`src/rtl/mips_ctrl_pkg.sv`:
```
// Shared types and constants for the multicycle MIPS main controller.
package mips_ctrl_pkg;

  // Controller states; FETCH is the reset state and must stay at encoding 0.
  typedef enum logic [3:0] {
    S_FETCH   = 4'd0,
    S_DECODE  = 4'd1,
    S_MEMADR  = 4'd2,
    S_MEMRD   = 4'd3,
    S_MEMWB   = 4'd4,
    S_MEMWR   = 4'd5,
    S_EXECUTE = 4'd6,
    S_ALUWB   = 4'd7,
    S_BRANCH  = 4'd8,
    S_ADDIEX  = 4'd9,
    S_ADDIWB  = 4'd10,
    S_JUMP    = 4'd11
  } state_t;

  // Supported opcodes (instruction bits [31:26]).
  localparam logic [5:0] OP_RTYPE = 6'b000000;
  localparam logic [5:0] OP_LW    = 6'b100011;
  localparam logic [5:0] OP_SW    = 6'b101011;
  localparam logic [5:0] OP_BEQ   = 6'b000100;
  localparam logic [5:0] OP_ADDI  = 6'b001000;
  localparam logic [5:0] OP_J     = 6'b000010;

  // ALU_op encodings understood by the downstream ALU decoder.
  localparam logic [1:0] ALUOP_ADD   = 2'b00;
  localparam logic [1:0] ALUOP_SUB   = 2'b01;
  localparam logic [1:0] ALUOP_FUNCT = 2'b10;

  // Raw per-state control vector, before handshake qualification and gating.
  typedef struct packed {
    logic       iord;
    logic       mem_write;
    logic       ir_write;
    logic       pc_write;
    logic       branch;
    logic [1:0] pc_src;
    logic       alu_src_a;
    logic [1:0] alu_src_b;
    logic [1:0] alu_op;
    logic       reg_write;
    logic       reg_dst;
    logic       mem_to_reg;
  } ctrl_t;

  // True for every opcode the controller knows how to sequence.
  function automatic logic is_legal_op(input logic [5:0] op);
    return (op == OP_RTYPE) || (op == OP_LW) || (op == OP_SW) ||
           (op == OP_BEQ) || (op == OP_ADDI) || (op == OP_J);
  endfunction

endpackage

```
`src/rtl/mips_ctrl_out_decode.sv`:
```
// Moore output decoder: maps the controller state onto the raw control vector.
module mips_ctrl_out_decode
  import mips_ctrl_pkg::*;
(
  input  state_t state,
  output ctrl_t  ctrl
);

  // Everything defaults to 0; each state raises only what it needs.
  always_comb begin
    ctrl = '0;
    case (state)
      S_FETCH: begin
        ctrl.alu_src_b = 2'b01;
        ctrl.alu_op    = ALUOP_ADD;
        ctrl.ir_write  = 1'b1;
        ctrl.pc_write  = 1'b1;
      end
      S_DECODE: begin
        ctrl.alu_src_b = 2'b11;
        ctrl.alu_op    = ALUOP_ADD;
      end
      S_MEMADR: begin
        ctrl.alu_src_a = 1'b1;
        ctrl.alu_src_b = 2'b10;
        ctrl.alu_op    = ALUOP_ADD;
      end
      S_MEMRD: begin
        ctrl.iord = 1'b1;
      end
      S_MEMWB: begin
        ctrl.mem_to_reg = 1'b1;
        ctrl.reg_write  = 1'b1;
      end
      S_MEMWR: begin
        ctrl.iord      = 1'b1;
        ctrl.mem_write = 1'b1;
      end
      S_EXECUTE: begin
        ctrl.alu_src_a = 1'b1;
        ctrl.alu_src_b = 2'b00;
        ctrl.alu_op    = ALUOP_FUNCT;
      end
      S_ALUWB: begin
        ctrl.reg_dst   = 1'b1;
        ctrl.reg_write = 1'b1;
      end
      S_BRANCH: begin
        ctrl.alu_src_a = 1'b1;
        ctrl.alu_src_b = 2'b00;
        ctrl.alu_op    = ALUOP_SUB;
        ctrl.branch    = 1'b1;
        ctrl.pc_src    = 2'b01;
      end
      S_ADDIEX: begin
        ctrl.alu_src_a = 1'b1;
        ctrl.alu_src_b = 2'b10;
        ctrl.alu_op    = ALUOP_ADD;
      end
      S_ADDIWB: begin
        ctrl.reg_write = 1'b1;
      end
      S_JUMP: begin
        ctrl.pc_src   = 2'b10;
        ctrl.pc_write = 1'b1;
      end
      default: ctrl = '0;
    endcase
  end

endmodule

```
`src/rtl/mips_multicycle_ctrl.sv`:
```
// Main control FSM of the multicycle MIPS core: state register, next-state
// logic, memory-ready qualification, PC enable and reset gating of outputs.
module mips_multicycle_ctrl
  import mips_ctrl_pkg::*;
#(
  parameter bit MEM_WAIT_EN = 1'b1
) (
  input  logic       clk,
  input  logic       reset_n,
  input  logic [5:0] opcode,
  input  logic       zero,
  input  logic       mem_ready,
  output logic       IorD,
  output logic       mem_write,
  output logic       IR_write,
  output logic       PC_en,
  output logic [1:0] PC_src,
  output logic       ALU_src_A,
  output logic [1:0] ALU_src_B,
  output logic [1:0] ALU_op,
  output logic       reg_write,
  output logic       reg_dst,
  output logic       mem_to_reg,
  output logic       illegal_op,
  output logic [3:0] state_o
);

  state_t state_reg, state_next;
  // Low from reset until the first clock edge after release; silences all
  // outputs so nothing fires in the gap between reset release and the edge.
  logic   active_reg;
  logic   mem_rdy;
  logic   in_fetch;
  ctrl_t  ctrl;

  assign mem_rdy  = MEM_WAIT_EN ? mem_ready : 1'b1;
  assign in_fetch = (state_reg == S_FETCH);

  mips_ctrl_out_decode u_out_decode (
    .state (state_reg),
    .ctrl  (ctrl)
  );

  // State register with asynchronous abort back to FETCH.
  always_ff @(posedge clk or negedge reset_n) begin
    if (!reset_n) begin
      state_reg  <= S_FETCH;
      active_reg <= 1'b0;
    end else begin
      state_reg  <= state_next;
      active_reg <= 1'b1;
    end
  end

  // Next-state logic; opcode is only consulted in DECODE and MEMADR.
  always_comb begin
    state_next = S_FETCH;
    if (active_reg) begin
      case (state_reg)
        S_FETCH:   state_next = mem_rdy ? S_DECODE : S_FETCH;
        S_DECODE: begin
          case (opcode)
            OP_LW, OP_SW: state_next = S_MEMADR;
            OP_RTYPE:     state_next = S_EXECUTE;
            OP_BEQ:       state_next = S_BRANCH;
            OP_ADDI:      state_next = S_ADDIEX;
            OP_J:         state_next = S_JUMP;
            default:      state_next = S_FETCH;
          endcase
        end
        S_MEMADR:  state_next = (opcode == OP_SW) ? S_MEMWR : S_MEMRD;
        S_MEMRD:   state_next = mem_rdy ? S_MEMWB : S_MEMRD;
        S_MEMWB:   state_next = S_FETCH;
        S_MEMWR:   state_next = mem_rdy ? S_FETCH : S_MEMWR;
        S_EXECUTE: state_next = S_ALUWB;
        S_ALUWB:   state_next = S_FETCH;
        S_BRANCH:  state_next = S_FETCH;
        S_ADDIEX:  state_next = S_ADDIWB;
        S_ADDIWB:  state_next = S_FETCH;
        S_JUMP:    state_next = S_FETCH;
        default:   state_next = S_FETCH;
      endcase
    end
  end

  // Output stage: FETCH loads wait for mem_ready, everything gated by active.
  always_comb begin
    IorD       = active_reg & ctrl.iord;
    mem_write  = active_reg & ctrl.mem_write;
    IR_write   = active_reg & ctrl.ir_write & mem_rdy;
    PC_en      = active_reg & ((ctrl.pc_write & (~in_fetch | mem_rdy)) |
                               (ctrl.branch & zero));
    PC_src     = active_reg ? ctrl.pc_src : 2'b00;
    ALU_src_A  = active_reg & ctrl.alu_src_a;
    ALU_src_B  = active_reg ? ctrl.alu_src_b : 2'b00;
    ALU_op     = active_reg ? ctrl.alu_op : 2'b00;
    reg_write  = active_reg & ctrl.reg_write;
    reg_dst    = active_reg & ctrl.reg_dst;
    mem_to_reg = active_reg & ctrl.mem_to_reg;
    illegal_op = active_reg & (state_reg == S_DECODE) & ~is_legal_op(opcode);
    state_o    = state_reg;
  end

endmodule

```
`config.mk`:
```
export PLATFORM = asap7
export DESIGN_NAME = mips_multicycle_ctrl
export DESIGN_NICKNAME = d
export VERILOG_FILES = /design/src/rtl/mips_ctrl_pkg.sv /design/src/rtl/mips_ctrl_out_decode.sv /design/src/rtl/mips_multicycle_ctrl.sv
export SDC_FILE = /design/constraint.sdc
export NUM_CORES = 1
export LEC_CHECK = 0
export BUFFER_PORTS_ARGS = -buffer_cell BUFx2_ASAP7_75t_R
export CAP_MARGIN = 0
export CORE_MARGIN = 1
export CORE_UTILIZATION = 53
export CORNER = TC
export CTS_CLUSTER_SIZE = 12
export DETAILED_ROUTE_END_ITERATION = 7
export PLACE_DENSITY = 0.9
export SLEW_MARGIN = 40
export SYNTH_ARGS = -nofsm -noshare
export SYNTH_HDL_FRONTEND = slang
export SYNTH_SLANG_ARGS = --single-unit
```
`constraint.sdc`:
```
# times in ps, capacitances in fF
create_clock -name clk -period 430 [get_ports clk]
set_input_delay 64.5 -clock clk [delete_from_list [all_inputs] [get_ports clk]]
set_output_delay 64.5 -clock clk [all_outputs]
set_load 2 [all_outputs]
```
`asap7_excerpts/config.mk`:
```
# From asap7/config.mk (excerpt)
# The design's config.mk overrides what is set with ?=.
export DONT_USE_CELLS          = *x1p*_ASAP7* *xp*_ASAP7*
export DONT_USE_CELLS          += SDF* ICG*
export MIN_ROUTING_LAYER       ?= M2
export MIN_CLK_ROUTING_LAYER   ?= M4
export MAX_ROUTING_LAYER       ?= M7
```
`asap7_excerpts/tech.lef`:
```
# From asap7/lef/asap7_tech_1x_201209.lef (excerpt)
LAYER M1
  TYPE ROUTING ;
  DIRECTION VERTICAL ;
  PITCH 0.036 ;
  WIDTH 0.018 ;
END M1
LAYER M2
  TYPE ROUTING ;
  DIRECTION HORIZONTAL ;
  WIDTH 0.018 ;
  PITCH 0.045 0.036 ;
END M2
LAYER M3
  TYPE ROUTING ;
  DIRECTION VERTICAL ;
  PITCH 0.036 ;
  WIDTH 0.018 ;
END M3
LAYER M4
  TYPE ROUTING ;
  DIRECTION HORIZONTAL ;
  PITCH 0.048 ;
  WIDTH 0.024 ;
END M4
LAYER M5
  TYPE ROUTING ;
  DIRECTION VERTICAL ;
  PITCH 0.048 ;
  WIDTH 0.024 ;
END M5
LAYER M6
  TYPE ROUTING ;
  DIRECTION HORIZONTAL ;
  PITCH 0.064 ;
  WIDTH 0.032 ;
END M6
LAYER M7
  TYPE ROUTING ;
  DIRECTION VERTICAL ;
  PITCH 0.064 ;
  WIDTH 0.032 ;
  TYPE ROUTING ;
  DIRECTION VERTICAL ;
END M7
# From asap7/lef/asap7sc7p5t_28_R_1x_220121a.lef (excerpt)
SITE asap7sc7p5t
  CLASS CORE ;
  SIZE 0.054 BY 0.270 ;
END asap7sc7p5t
```
`asap7_excerpts/setRC.tcl`:
```
# From asap7/setRC.tcl (excerpt)
# kohm/um and fF/um, for estimates until the routed wires are extracted.
set_layer_rc -layer M2 -resistance 4.62311E-02 -capacitance 1.84542E-01
set_layer_rc -layer M3 -resistance 3.63251E-02 -capacitance 1.53955E-01
set_layer_rc -layer M4 -resistance 2.03083E-02 -capacitance 1.89434E-01
set_layer_rc -layer M5 -resistance 1.93005E-02 -capacitance 1.71593E-01
set_layer_rc -layer M6 -resistance 1.18619E-02 -capacitance 1.76146E-01
set_layer_rc -layer M7 -resistance 1.25311E-02 -capacitance 1.47030E-01
set_wire_rc -signal -resistance 3.23151E-02 -capacitance 1.73323E-01
set_wire_rc -clock -resistance 5.13971E-02 -capacitance 1.44549E-01
```
`asap7_excerpts/cells.lib`:
```
/* Excerpt of the cell library that the flow read, with its values unchanged. It holds, for a
   selection of cell families, the type with the most total area after synthesis (run 1). It also
   covers part of the worst setup path after synthesis (run 1). Delay tables are given for some arcs
   of that path. All files have the units and conditions of the first. Everything else is left out.
   */
/* asap7/lib/NLDM/asap7sc7p5t_AO_RVT_TT_nldm_211120.lib.gz */
library (asap7sc7p5t_AO_RVT_TT_nldm_211120) {
  delay_model : table_lookup;
  capacitive_load_unit (1,ff);
  leakage_power_unit : "1pW";
  time_unit : "1ps";
  voltage_unit : "1V";
  nom_temperature : 25;
  nom_voltage : 0.7;
  operating_conditions (PVT_0P7V_25C) {
    process : 1;
    temperature : 25;
    voltage : 0.7;
  }
  lu_table_template (delay_template_7x7_x1) {
    variable_1 : input_net_transition;
    variable_2 : total_output_net_capacitance;
  }
  cell (AO21x1_ASAP7_75t_R) {
    area : 0.08748;
    leakage_power () {
      value : 121.333;
    }
    pin (Y) {
      direction : output;
      function : "(A1 * A2) + (B)";
      timing () {
        related_pin : "A2";
        timing_sense : positive_unate;
        timing_type : combinational;
        cell_rise (delay_template_7x7_x1) {
          index_1 ("5, 10, 20, 40, 80, 160, 320");
          index_2 ("0.72, 1.44, 2.88, 5.76, 11.52, 23.04, 46.08");
          values ( \
            "16.8038, 20.1051, 26.1078, 37.6107, 60.3662, 105.754, 196.461", \
            "18.3292, 21.6238, 27.6304, 39.1432, 61.905, 107.305, 198.041", \
            "21.2231, 24.5057, 30.5382, 42.0399, 64.8235, 110.225, 200.943", \
            "25.2341, 28.6033, 34.7902, 46.37, 69.168, 114.581, 205.303", \
            "30.7877, 34.2057, 40.339, 51.9906, 75.0325, 120.461, 211.18", \
            "38.0617, 41.5957, 47.7751, 59.34, 82.2048, 127.989, 218.891", \
            "47.2921, 51.3045, 57.6855, 69.2553, 92.0466, 137.555, 229.176" \
          );
        }
      }
    }
    pin (A1) {
      direction : input;
      capacitance : 0.556025;
    }
    pin (A2) {
      direction : input;
      capacitance : 0.57002;
    }
    pin (B) {
      direction : input;
      capacitance : 0.570737;
    }
  }
}
/* asap7/lib/NLDM/asap7sc7p5t_INVBUF_RVT_TT_nldm_220122.lib.gz */
library (asap7sc7p5t_INVBUF_RVT_TT_nldm_211120) {
  lu_table_template (delay_template_7x7_x1) {
    variable_1 : input_net_transition;
    variable_2 : total_output_net_capacitance;
  }
  cell (BUFx2_ASAP7_75t_R) {
    area : 0.0729;
    leakage_power () {
      value : 136.426;
    }
    pin (Y) {
      direction : output;
      function : "A";
    }
    pin (A) {
      direction : input;
      capacitance : 0.534279;
    }
  }
  cell (INVx1_ASAP7_75t_R) {
    area : 0.04374;
    pin (Y) {
      direction : output;
      function : "!A";
      timing () {
        related_pin : "A";
        timing_sense : negative_unate;
        timing_type : combinational;
        cell_rise (delay_template_7x7_x1) {
          index_1 ("5, 10, 20, 40, 80, 160, 320");
          index_2 ("0.72, 1.44, 2.88, 5.76, 11.52, 23.04, 46.08");
          values ( \
            "6.90715, 9.84125, 15.5755, 26.9756, 49.6911, 95.0852, 185.841", \
            "8.69936, 11.6159, 17.3129, 28.738, 51.4415, 96.774, 187.526", \
            "11.5932, 15.2686, 21.1646, 32.4575, 55.0418, 100.506, 191.151", \
            "15.6899, 20.6986, 28.2361, 39.9619, 62.513, 107.798, 198.791", \
            "21.0838, 28.1233, 38.7407, 54.3196, 77.9532, 123.03, 213.516", \
            "28.5652, 38.3047, 53.061, 74.7708, 106.1, 154.007, 243.749", \
            "38.8422, 52.0426, 72.259, 102.852, 146.785, 210.057, 305.864" \
          );
        }
      }
    }
    pin (A) {
      direction : input;
      capacitance : 0.619928;
    }
  }
}
/* asap7/lib/NLDM/asap7sc7p5t_SEQ_RVT_TT_nldm_220123.lib */
library (asap7sc7p5t_SEQ_RVT_TT_nldm_220123) {
  cell (DFFASRHQNx1_ASAP7_75t_R) {
    area : 0.37908;
    leakage_power () {
      value : 288.555;
    }
    pin (QN) {
      direction : output;
      function : "IQN";
    }
    pin (CLK) {
      direction : input;
      capacitance : 0.462899;
    }
    pin (D) {
      direction : input;
      capacitance : 0.561679;
    }
    pin (RESETN) {
      direction : input;
      capacitance : 0.73979;
    }
    pin (SETN) {
      direction : input;
      capacitance : 1.07945;
    }
    ff (IQN,IQNN) {
      clear : "!SETN";
      clocked_on : "CLK";
      next_state : "!D";
      preset : "!RESETN";
    }
  }
}
/* asap7/lib/NLDM/asap7sc7p5t_SIMPLE_RVT_TT_nldm_211120.lib.gz */
library (asap7sc7p5t_SIMPLE_RVT_TT_nldm_211120) {
  lu_table_template (delay_template_7x7_x1) {
    variable_1 : input_net_transition;
    variable_2 : total_output_net_capacitance;
  }
  cell (AND2x2_ASAP7_75t_R) {
    area : 0.08748;
    pin (Y) {
      direction : output;
      function : "(A * B)";
      timing () {
        related_pin : "B";
        timing_sense : positive_unate;
        timing_type : combinational;
        cell_rise (delay_template_7x7_x1) {
          index_1 ("5, 10, 20, 40, 80, 160, 320");
          index_2 ("1.44, 2.88, 5.76, 11.52, 23.04, 46.08, 92.16");
          values ( \
            "19.3874, 22.9997, 29.2926, 41.028, 63.9819, 109.645, 200.823", \
            "21.042, 24.6474, 30.9179, 42.684, 65.5665, 111.298, 202.421", \
            "24.0901, 27.6689, 33.958, 45.7099, 68.6626, 114.338, 205.529", \
            "29.1856, 32.8519, 39.2134, 50.9233, 73.883, 119.549, 210.757", \
            "35.9253, 39.6315, 46.0417, 57.8838, 80.9535, 126.654, 217.862", \
            "44.7857, 48.6958, 55.1477, 66.9493, 90.0904, 136.087, 227.247", \
            "55.5272, 59.9823, 66.7524, 78.5316, 101.355, 147.208, 238.648" \
          );
        }
      }
    }
    pin (A) {
      direction : input;
      capacitance : 0.483326;
    }
    pin (B) {
      direction : input;
      capacitance : 0.526322;
    }
  }
  cell (AND4x1_ASAP7_75t_R) {
    area : 0.10206;
    leakage_power () {
      value : 92.1278;
    }
    pin (Y) {
      direction : output;
      function : "(A * B * C * D)";
    }
    pin (A) {
      direction : input;
      capacitance : 0.59462;
    }
    pin (B) {
      direction : input;
      capacitance : 0.552521;
    }
    pin (C) {
      direction : input;
      capacitance : 0.549304;
    }
    pin (D) {
      direction : input;
      capacitance : 0.567779;
    }
  }
  cell (OR3x1_ASAP7_75t_R) {
    area : 0.08748;
    leakage_power () {
      value : 98.7865;
    }
    pin (Y) {
      direction : output;
      function : "(A) + (B) + (C)";
    }
    pin (A) {
      direction : input;
      capacitance : 0.591509;
    }
    pin (B) {
      direction : input;
      capacitance : 0.553062;
    }
    pin (C) {
      direction : input;
      capacitance : 0.553348;
    }
  }
}
```
== After elaboration in Yosys (flattened, before gate mapping) ==
Index checks and enable logic that the tools add are counted.

* Reductions and logical operators: 13
* Equality and inequality tests: 16
* Multiplexer cells: 21
* Bitwise operators: 17

{| class="wikitable"
|+ Operators with widths
! operator !! count
|-
| $pmux 4 s5 || 2
|-
| $pmux 4 s7 || 1
|-
| $eq 4x3->1 const B || 4
|-
| $eq 4x4->1 const B || 4
|-
| $and 1x1->1 || 13
|-
| $eq 6x6->1 const B || 2
|-
| $mux 1 || 10
|-
| $mux 3 || 3
|-
| $eq 4x2->1 const B || 2
|-
| $reduce_or 2->1 || 4
|-
| $eq 6x2->1 const B || 1
|-
| $eq 6x3->1 const B || 1
|-
| $eq 6x4->1 const B || 1
|-
| $logic_not 6->1 || 1
|-
| $mux 2 || 3
|-
| $logic_or 1x1->1 || 5
|-
| $eq 4x1->1 const B || 1
|-
| $logic_not 4->1 || 1
|-
| $mux 4 || 1
|-
| $pmux 2 s2 || 1
|-
| $reduce_or 4->1 || 1
|-
| $reduce_or 3->1 || 1
|-
| $not 1->1 || 2
|-
| $or 1x1->1 || 2
|}

* Input port bits: 10
* Register bits: 5
* Word-level logic and storage cells: 69
* Output and inout port bits: 19

== Longest topological paths before layout ==
Gate-level depths: netlist (run 1).

* Depth after elaboration: 8
* Depth in mapped cells: 6
* Depth with buffers taken out: 5

== Modules after synthesis ==
A second synthesis (run 1) with hierarchy kept.

* Cells, all modules: 103
* Area, all modules: 11.474 sq um

{| class="wikitable"
|+ Modules (own cells, without submodules)
! module !! sequential area each (sq um) !! area each (sq um) !! cells each !! times used
|-
| mips_multicycle_ctrl || 1.895 || 8.500 || 71 || 1
|-
| mips_ctrl_out_decode || 0.000 || 2.974 || 32 || 1
|}

== Least setup slack after synthesis (run 1) ==
OpenSTA, ideal clock, no wires.

* Kind: reg-to-output
* Start: reg state_reg[0], in the netlist state_o[0]
* End: out reg_write
* Slack: 167.3 ps
* Data required time: 365.5 ps
* Stages on the path, launching flop included: 6
* Path buffers: 0
* Data arrival time: 198.2 ps
* Cells stage by stage: DFFASRHQNx1 -> INVx1 -> AND3x1 -> AO21x1 -> AO21x1 -> AND2x2

* Longest elaborated chain between the ends: 4
* Elaborated cells between the ends (all ways): 6
* Classes of those cells: eq/ne: 3; mux: 1; bitwise: 1; reduce/logical: 1

{| class="wikitable"
|+ RTL lines
! element !! RTL line !! source
|-
| from (decl) || mips_multicycle_ctrl.sv:28 || <nowiki>state_t state_reg, state_next;</nowiki>
|-
| from (signal assigned) || mips_multicycle_ctrl.sv:50 || <nowiki>state_reg <= state_next;</nowiki>
|-
| $eq 4x4->1 or $eq 4x3->1 (tied branches) || mips_ctrl_out_decode.sv:12 || <nowiki>case (state)</nowiki>
|-
| $reduce_or 3->1 (no source line) (*) || - ||
|-
| $mux 1 (*) || mips_ctrl_out_decode.sv:12 ||
|-
| $and 1x1->1 (*) || mips_multicycle_ctrl.sv:97 || <nowiki>reg_write = active_reg & ctrl.reg_write;</nowiki>
|-
| to (decl) || mips_multicycle_ctrl.sv:21 || <nowiki>output logic reg_write,</nowiki>
|}

Every way passes the cells marked *; elsewhere a longest branch is shown, timed or not.

== Worst setup path in the final report (run 1) ==
* Start: reg state_reg[2], in the netlist state_o[2]
* End: out illegal_op

* Longest elaborated chain between the ends: 3

{| class="wikitable"
|+ RTL lines
! element !! RTL line !! source
|-
| $eq 4x1->1 || mips_multicycle_ctrl.sv:100 || <nowiki>illegal_op = active_reg & (state_reg == S_DECODE) & ~is_legal_op(opcode);</nowiki>
|-
| $and 1x1->1 (2 in a row) || mips_multicycle_ctrl.sv:100 ||
|-
| to (decl) || mips_multicycle_ctrl.sv:24 || <nowiki>output logic illegal_op,</nowiki>
|}

No other way between the ends.

== Use of the excerpt's cells after synthesis (run 1) ==
{| class="wikitable"
|+ Cells by type
! cell type !! count !! total area (sq um)
|-
| DFFASRHQNx1 || 5 || 1.895
|-
| AND4x1 || 7 || 0.714
|-
| AND2x2 || 8 || 0.700
|-
| OR3x1 || 7 || 0.612
|-
| AO21x1 || 6 || 0.525
|-
| BUFx2 || 6 || 0.437
|-
| INVx1 || 6 || 0.262
|-
| types not in the excerpt (20) || 41 || 4.330
|-
| all cells || 86 || 9.477
|}

== Slew, load and delay along the worst setup path after synthesis (run 1) ==
OpenSTA, ideal clock, no wires.

* Kind: reg-to-output
* Clock arrival at the launching flip-flop: 0.0 ps

{| class="wikitable"
|+ Arc by arc
! cell type !! pins !! edges !! input slew (ps) !! fanout !! load capacitance (fF) !! cell delay (ps) !! arrival at the output (ps)
|-
| DFFASRHQNx1 || CLK -> QN || rise -> fall || 0.0 || 7 || 3.91 || 70.3 || 70.3
|-
| INVx1 || A -> Y || fall -> rise || 44.7 || 7 || 5.35 || 39.9 || 110.2
|-
| AND3x1 || A -> Y || rise -> rise || 54.2 || 1 || 0.56 || 32.4 || 142.6
|-
| AO21x1 || B -> Y || rise -> rise || 12.6 || 1 || 0.57 || 15.6 || 158.3
|-
| AO21x1 || A2 -> Y || rise -> rise || 10.2 || 1 || 0.53 || 17.5 || 175.8
|-
| AND2x2 || B -> Y || rise -> rise || 9.9 || 1 || 2.00 || 22.4 || 198.2
|}

* Data arrival time: 198.2 ps
* Data required time: 365.5 ps
* Slack: 167.3 ps

==> flow_metrics.env, run 1 <==
export IMPL_clock_sinks=5
export IMPL_rr_endpoint="state_o[2]"
export IMPL_coreArea_um2=16.8
export IMPL_cap_violations=0
export IMPL_die_x_um=6.23
export IMPL_finalSetupViolCount=0
export IMPL_grt_pass1_vias=830
export IMPL_reg2reg_slack_ps=146
export IMPL_drcViolationCount=0
export IMPL_vdd_drop_max_mv=1.20
export IMPL_reg2reg_depth=5
export IMPL_ios=29
export IMPL_p_leak_nw=11.2
export IMPL_grt_usage=0.0723
export IMPL_clockRootBuffer="BUFx2"
export IMPL_ys_ff_latch=5
export IMPL_grt_overflow_total=0
export IMPL_largest_register_ffs=4
export IMPL_worst_pin_slew_ps=94.1
export IMPL_hold_violations=0
export IMPL_routedWlPerCell_um=1.38
export IMPL_max_slew_margin=0.706
export IMPL_final_max_slew_viol_count=0
export IMPL_worstSetupStartpointType="flip-flop"
export IMPL_grt_first_pass_wirelength_um=345
export IMPL_critPathSlowestCell="DFFASRHQNx1"
export IMPL_crit_fanout=11
export IMPL_cts_inserted_buffers=3
export IMPL_period_share=0.788
export IMPL_min_period_ps=339
export IMPL_tns_ps=0
export IMPL_io_buffers=28
export IMPL_cp_depth=5
export IMPL_cp_cell_sequence="INVx2 -> OR4x1 -> NOR2x1 -> AND3x1 -> BUFx2"
export IMPL_dr_pass1_iters=3
export IMPL_path_clk_slew_ps=14
export IMPL_netlist_cell_type_count=27
export IMPL_p_per_area_nw_per_um2=3060
export IMPL_syn_inst=86
export IMPL_viasPerCell=6.14
export IMPL_avgSynthCellArea_um2=0.110
export IMPL_place_congestion=0.492
export IMPL_via_count=908
export IMPL_drive_gt1_frac=0.475
export IMPL_htreeDepth=1
export IMPL_setup_slack_ps=91.4
export IMPL_diodes=0
export IMPL_critical_path_class="reg2out"
export IMPL_cp_arrival_ps=274
export IMPL_fmax_ghz=2.95
export IMPL_layout_commonest_cell="BUFx2"
export IMPL_syn_to_final_growth_pct=31.8
export IMPL_die_h_um=6.23
export IMPL_finClkSkew_ps=2.64
export IMPL_endpoint_kind="output port"
export IMPL_dieArea_um2=38.8
export IMPL_r2r_start="state_o[2]"
export IMPL_crit_family="flip-flops"
export IMPL_outcome="finished clean"
export IMPL_finalPower_w=0.0000382
export IMPL_postCtsHoldBufs=0
export IMPL_rsz0062_at_grt="false"
export IMPL_place_ws_ps=136
export IMPL_ctsResizeCount=0
export IMPL_max_stage_delay_ps=93
export IMPL_drtIter0Drc=48
export IMPL_required_ps=366
export IMPL_initial_utilization=0.563
export IMPL_postCtsSetupRepairBufs=0
export IMPL_yosysWarnings=1
export IMPL_routed_wl_um=204
export IMPL_dp_hpwl_um=166
export IMPL_cts_tree="done"
export IMPL_layout_nets=129
export IMPL_ys_seq_area_frac=0.200
export IMPL_clk_latency_ps=36
export IMPL_ant_nets=0
export IMPL_hp_class="in2async"
export IMPL_syn_area_um2=9.48
export IMPL_final_cell_mix="BUFx2, AND2x2, AND3x1"
export IMPL_path_buf_inv=2
export IMPL_rows=15
export IMPL_grt_max_degree=17
export IMPL_max_clock_path_buffers=2
==> final cells by class <==
class | instances | area, um^2
Timing Repair Buffer | 30 | 2.22
Multi-Input combinational cell | 64 | 6.49
Tap cell | 30 | 0.875
Fill cell | 103 | 4.34
Inverter | 9 | 0.467
Tie cell | 6 | 0.262
Clock buffer | 4 | 0.292
Sequential cell | 5 | 1.90
==> synthesized netlist by cell type <==
| cell | count | area, um^2 |
|---|---|---|
| XOR2x2 | 2 | 0.321 |
| OA33x2 | 1 | 0.146 |
| OR4x1 | 3 | 0.306 |
| AND2x2 | 8 | 0.700 |
| TIEHIx1 | 1 | 0.0437 |
| AOI211x1 | 1 | 0.175 |
| NOR2x1 | 3 | 0.262 |
| AOI21x1 | 3 | 0.350 |
| INVx2 | 2 | 0.117 |
| XNOR2x2 | 1 | 0.160 |
| OA211x2 | 1 | 0.117 |
| AND3x1 | 8 | 0.700 |
| AO21x1 | 6 | 0.525 |
| AND4x1 | 7 | 0.714 |
| AO22x1 | 1 | 0.131 |
| INVx4 | 1 | 0.0875 |
| OR2x2 | 2 | 0.175 |
| OA21x2 | 4 | 0.408 |
| INVx1 | 6 | 0.262 |
| DFFASRHQNx1 | 5 | 1.90 |
| OR5x1 | 1 | 0.117 |
| BUFx6f | 1 | 0.146 |
| NAND2x1 | 3 | 0.262 |
| AO221x1 | 1 | 0.146 |
| NAND3x1 | 1 | 0.160 |
| BUFx2 | 6 | 0.437 |
| OR3x1 | 7 | 0.612 |
==> kinds of logic (layout without fill, tap and decap cells) <==
logic type      after synthesis  in the layout  share of synthesized area
xor+xnor                      3              3                     0.0508
flops                         5              5                      0.200
other cells                   1              6                    0.00462
compound gates               18             18                      0.211
simple gates                 43             43                      0.423
buf+inv                      16             43                      0.111
==> routing by layer <==
layer | GRT usage | routed length, um | up-vias
M7 | 0 | 0 | -
M6 | 0 | 0 | 0
M5 | 0.0333 | 9 | 0
M4 | 0.0290 | 25 | 12
M3 | 0.149 | 104 | 62
M2 | 0.142 | 64 | 471
M1 | - | - | 363
==> through the flow <==
step	hold WS [ps]	cells	util	instance area [um^2]
2_1_floorplan	43.3	91	-	9.70
3_3_place_gp	60.1	144	0.725	12.2
3_5_place_dp	60.4	144	0.725	12.2
4_1_cts	19.6	148	0.742	12.5
5_1_grt	17.9	148	0.742	12.5
6_report	19.7	148	0.742	12.5
==> worst register-to-register path: cells and delay by family (launching register included) <==
kind                   cells  stage delay [ps]
and+or+nand+nor            3              130
DFF                        1               93
buffers and inverters      1               30
AOI/OAI and AO/OA          1               12
==> worst max-delay path by stage <==
stage | endpoint | slack [ps] | startpoint
after floorplan | reg_write | 167 | state_o[0]
after global placement | illegal_op | 138 | opcode[3]
after detailed placement | illegal_op | 136 | opcode[3]
after CTS | illegal_op | 94 | state_o[2]
after global routing | illegal_op | 82 | state_o[2]
final | illegal_op | 91 | state_o[2]
==> power breakdown <==
group          switching (W)  internal, W  leakage (nW)
registers        0.000000514   0.00000901         0.759
clock network     0.00000594   0.00000930         0.273
logic             0.00000717   0.00000623          10.2
total              0.0000136    0.0000245          11.2
(Power assumes the default switching activity.)
==> run 2: changes to the inputs <==
--- a/config.mk
+++ b/config.mk
@@ -8,11 +8,11 @@
 export BUFFER_PORTS_ARGS = -buffer_cell BUFx2_ASAP7_75t_R
 export CAP_MARGIN = 0
 export CORE_MARGIN = 1
-export CORE_UTILIZATION = 53
+export CORE_UTILIZATION = 44
 export CORNER = TC
 export CTS_CLUSTER_SIZE = 12
 export DETAILED_ROUTE_END_ITERATION = 7
-export PLACE_DENSITY = 0.9
+export PLACE_DENSITY = 0.81
 export SLEW_MARGIN = 40
 export SYNTH_ARGS = -nofsm -noshare
 export SYNTH_HDL_FRONTEND = slang
==> constraint.sdc (replaced) <==
# times in ps, capacitances in fF
create_clock -name clk -period 300 [get_ports clk]
set_input_delay 45 -clock clk [delete_from_list [all_inputs] [get_ports clk]]
set_output_delay 45 -clock clk [all_outputs]
set_load 2 [all_outputs]
==> flow_metrics.env, run 2 (synthesis gave the netlist of run 1 again) <==
export IMPL_outcome="finished clean"
export IMPL_hold_violations=0
export IMPL_cts_inserted_buffers=3
export IMPL_drtIter0Drc=21
export IMPL_coreArea_um2=19.8
export IMPL_hp_class="in2async"
export IMPL_r2r_start="state_o[3]"
export IMPL_clk_latency_ps=36
export IMPL_critical_path_class="reg2out"
export IMPL_die_h_um=6.64
export IMPL_syn_to_final_growth_pct=37.8
export IMPL_vdd_drop_max_mv=1.82
export IMPL_htreeDepth=1
export IMPL_routedWlPerCell_um=1.35
export IMPL_reg2reg_slack_ps=61
export IMPL_routed_wl_um=211
export IMPL_clockRootBuffer="BUFx2"
export IMPL_crit_fanout=8
export IMPL_hold_slack_ps=15.8
export IMPL_max_slew_margin=0.807
export IMPL_rr_endpoint="state_o[2]"
export IMPL_path_clk_slew_ps=13
export IMPL_postCtsSetupRepairBufs=0
export IMPL_dp_hpwl_um=175
export IMPL_rows=16
export IMPL_p_leak_nw=12.1
export IMPL_die_x_um=6.64
export IMPL_largest_register_ffs=4
export IMPL_dr_pass1_iters=4
export IMPL_layout_commonest_cell="BUFx2"
export IMPL_ant_nets=0
export IMPL_endpoint_kind="output port"
export IMPL_dieArea_um2=44.1
export IMPL_drive_gt1_frac=0.500
export IMPL_crit_start="state_o[3]"
export IMPL_grt_max_degree=15
export IMPL_grt_overflow_total=0
export IMPL_final_cell_count_no_fill=156
export IMPL_drcViolationCount=0
export IMPL_placed_cells=151
export IMPL_fmax_ghz=3.47
export IMPL_io_buffers=28
export IMPL_diodes=0
export IMPL_required_ps=255
export IMPL_via_count=913
export IMPL_grt_usage=0.0617
export IMPL_period_share=0.961
export IMPL_min_period_ps=288
export IMPL_rsz0062_at_grt="false"
export IMPL_place_congestion=0.485
export IMPL_ios=29
export IMPL_final_cell_mix="BUFx2, AND2x2, AND3x1"
export IMPL_initial_utilization=0.478
export IMPL_p_per_area_nw_per_um2=4270
export IMPL_worstSetupEndpoint="reg_write"
export IMPL_worst_pin_slew_ps=61.9
export IMPL_max_clock_path_buffers=2
export IMPL_cts_tree="done"
export IMPL_finalSetupViolCount=0
export IMPL_grt_first_pass_wirelength_um=349
export IMPL_viasPerCell=5.85
export IMPL_worstSetupStartpointType="flip-flop"
export IMPL_layout_nets=135
export IMPL_cap_violations=0
export IMPL_clock_sinks=5
export IMPL_tns_ps=0
export IMPL_reg2reg_depth=5
export IMPL_finClkSkew_ps=2.13
export IMPL_grt_pass1_vias=828
export IMPL_cp_arrival_ps=243
export IMPL_final_max_slew_viol_count=0
run 2: layout make-up:
| type | count | area [um^2] |
|---|---|---|
| tie cells | 6 | 0.262 |
| flip-flops and latches | 5 | 1.90 |
| fillers | 129 | 6.77 |
| inverters | 9 | 0.467 |
| clock buffers | 4 | 0.292 |
| multi-input cells | 64 | 6.49 |
| well taps | 32 | 0.933 |
| repair buffers | 36 | 2.73 |
run 2: worst max-delay path, stage by stage, from the launching register on:
cell and delay [ps]:
DFFASRHQNx1 71, BUFx3 35, AND3x1 20, AO21x1 21
AO21x1 19, AND2x2 18, BUFx2 21
run 2: layer usage:
metal	wire length, um	share of wire	global-route usage
M7	0	0	0
M6	0	0	0
M5	8	0.038	0.0241
M4	23	0.11	0.0363
M3	104	0.49	0.119
M2	74	0.35	0.124
run 2: what timing repair did:
| item | CTS | global route |
|---|---|---|
| gates resized for setup | 0 | 0 |
| endpoints found under the hold margin | 0 | 3 |
| hold buffers | 0 | 1 |
run 2: power by group:
| group | total [W] | switching, W | leakage [nW] | internal [W] |
|---|---|---|---|---|
| clock network | 0.0000217 | 0.00000832 | 0.273 | 0.0000133 |
| registers | 0.0000135 | 0.000000580 | 0.759 | 0.0000129 |
| logic | 0.0000206 | 0.0000106 | 11.0 | 0.0000100 |
run 2: through the flow:
stage	total power (W)	util	setup WS (ps)	instance area (um^2)
after floorplan	0.0000271	-	48.2	9.70
after global placement	0.0000339	0.640	47.9	12.7
after detailed placement	0.0000342	0.640	45.6	12.7
after CTS	0.0000560	0.655	11.5	13.0
after global routing	0.0000585	0.659	3.22	13.1
final	0.0000558	0.659	11.7	13.1
run 2: worst min-delay path by stage:
stage,slack (ps),cells after the start,to
6_report,16,2,state_o[1]
5_1_grt,15,2,state_o[1]
4_1_cts,0.3,1,state_o[1]
3_5_place_dp,41,1,state_o[1]
3_3_place_gp,41,1,state_o[1]
2_1_floorplan,24,0,active_reg
==> run 3: changes to the inputs <==
--- a/config.mk
+++ b/config.mk
@@ -5,13 +5,13 @@
 export SDC_FILE = /design/constraint.sdc
 export NUM_CORES = 1
 export LEC_CHECK = 0
-export BUFFER_PORTS_ARGS = -buffer_cell BUFx2_ASAP7_75t_R
 export CAP_MARGIN = 0
 export CORE_MARGIN = 1
-export CORE_UTILIZATION = 44
+export CORE_UTILIZATION = 55
 export CORNER = TC
 export CTS_CLUSTER_SIZE = 12
 export DETAILED_ROUTE_END_ITERATION = 7
+export DONT_BUFFER_PORTS = 1
 export PLACE_DENSITY = 0.81
 export SLEW_MARGIN = 40
 export SYNTH_ARGS = -nofsm -noshare
==> flow_metrics.env, run 3 (synthesis gave the netlist of run 1 again) <==
export IMPL_ios=29
export IMPL_dr_pass1_iters=4
export IMPL_tns_ps=0
export IMPL_fillerInstances=114
export IMPL_grt_overflow_total=0
export IMPL_max_clock_path_buffers=2
export IMPL_dp_hpwl_um=158
export IMPL_finalSetupViolCount=0
export IMPL_required_ps=255
export IMPL_endpoint_kind="output port"
export IMPL_htreeDepth=1
export IMPL_ctsResizeCount=0
export IMPL_grt_pass1_vias=743
export IMPL_crit_fanout=10
export IMPL_routed_wl_um=194
export IMPL_die_h_um=6.15
export IMPL_diodes=0
export IMPL_dieArea_um2=37.8
export IMPL_largest_register_ffs=4
export IMPL_cap_violations=0
export IMPL_fmax_ghz=3.49
export IMPL_reg2reg_slack_ps=47
export IMPL_grt_max_degree=15
export IMPL_initial_utilization=0.570
export IMPL_path_clk_slew_ps=12
export IMPL_ant_nets=0
export IMPL_place_congestion=0.494
export IMPL_final_cell_mix="AND2x2, AND3x1, AND4x1, OR3x1"
export IMPL_p_per_area_nw_per_um2=4560
export IMPL_hold_slack_ps=2.17
export IMPL_postCtsSetupRepairBufs=0
export IMPL_final_max_slew_viol_count=0
export IMPL_finalPower_w=0.0000492
export IMPL_hp_class="in2async"
export IMPL_clockRootBuffer="BUFx2"
export IMPL_postCtsHoldBufs=1
export IMPL_clk_latency_ps=35
export IMPL_clock_sinks=5
export IMPL_rows=15
export IMPL_layout_nets=105
export IMPL_m4_length_um=28
export IMPL_outcome="finished clean"
export IMPL_routedWlPerCell_um=1.56
export IMPL_cp_arrival_ps=242
export IMPL_period_share=0.956
export IMPL_post_route_util=0.649
export IMPL_rr_endpoint="state_o[2]"
export IMPL_drtIter0Drc=35
export IMPL_worst_pin_slew_ps=72.7
export IMPL_worstSetupStartpointType="flip-flop"
export IMPL_syn_to_final_growth_pct=13.8
export IMPL_cts_tree="done"
export IMPL_multi_input_area_um2=6.49
export IMPL_hold_violations=0
export IMPL_grt_usage=0.0674
export IMPL_viasPerCell=6.71
export IMPL_via_count=832
export IMPL_cts_inserted_buffers=3
export IMPL_io_buffers=0
export IMPL_route_m3_wl_um=93
export IMPL_p_leak_nw=8.91
export IMPL_grt_first_pass_wirelength_um=312
export IMPL_drive_gt1_frac=0.340
export IMPL_max_slew_margin=0.773
export IMPL_finClkSkew_ps=1.83
export IMPL_die_x_um=6.15
export IMPL_reg2reg_depth=4
export IMPL_ff_latch_area_um2=1.90
export IMPL_min_period_ps=287
export IMPL_r2r_start="state_o[0]"
export IMPL_vdd_drop_max_mv=1.30
export IMPL_wl_m2_um=59
export IMPL_coreArea_um2=16.6
export IMPL_drcViolationCount=0
export IMPL_rsz0062_at_grt="false"
export IMPL_critical_path_class="reg2out"
-- run 3: cell count changes in the layout (fill, tap and decap cells not counted) --
cell / delta
BUFx2: -28
BUFx3: -2
-- run 3: worst max path at each step --
stage / startpoint / end / slack [ps] / depth (start not counted)
4_1_cts: state_o[0] / ALU_src_B[1] / 16 / 4
3_3_place_gp: state_o[0] / state_o[2] / 51 / 4
3_5_place_dp: state_o[0] / state_o[2] / 48 / 4
5_1_grt: state_o[0] / ALU_src_B[1] / 6 / 4
2_1_floorplan: state_o[1] / state_o[2] / 48 / 5
6_report: state_o[0] / ALU_src_B[1] / 13 / 4
-- run 3: final cells by class --
class	count	share of cell area
clock buffer	4	0.0270
inverter	9	0.0432
multi-input combinational	64	0.601
sequential	5	0.176
tap	30	0.0811
tie	6	0.0243
timing repair buffer	6	0.0473
-- run 3: routing by layer --
metal  global-route usage  share of wire
M2                  0.128           0.30
M4                 0.0366           0.14
M6                      0              0
M5                 0.0352          0.067
M7                      0              0
M3                  0.132           0.48
-- run 3: per-stage QoR --
| stage | cells | setup WS [ps] | instance area [um^2] |
|---|---|---|---|
| floorplan | 91 | 48.2 | 9.70 |
| global placement | 119 | 50.6 | 10.4 |
| detailed placement | 119 | 47.6 | 10.4 |
| CTS | 124 | 15.7 | 10.8 |
| global route | 124 | 5.71 | 10.8 |
| finish | 124 | 13.3 | 10.8 |
-- run 3: critical path, stage by stage (launching register included) --
cell	delay, ps
DFFASRHQNx1	85
INVx1	28
BUFx3	31
AND2x2	26
OA211x2	36
-- run 3: where the power goes --
group	total, W	switching (W)	internal, W	leakage [nW]
clock	0.0000209	0.00000754	0.0000133	0.273
combinational	0.0000141	0.00000734	0.00000672	7.88
sequential	0.0000142	0.00000129	0.0000129	0.759
total	0.0000492	0.0000162	0.0000330	8.91
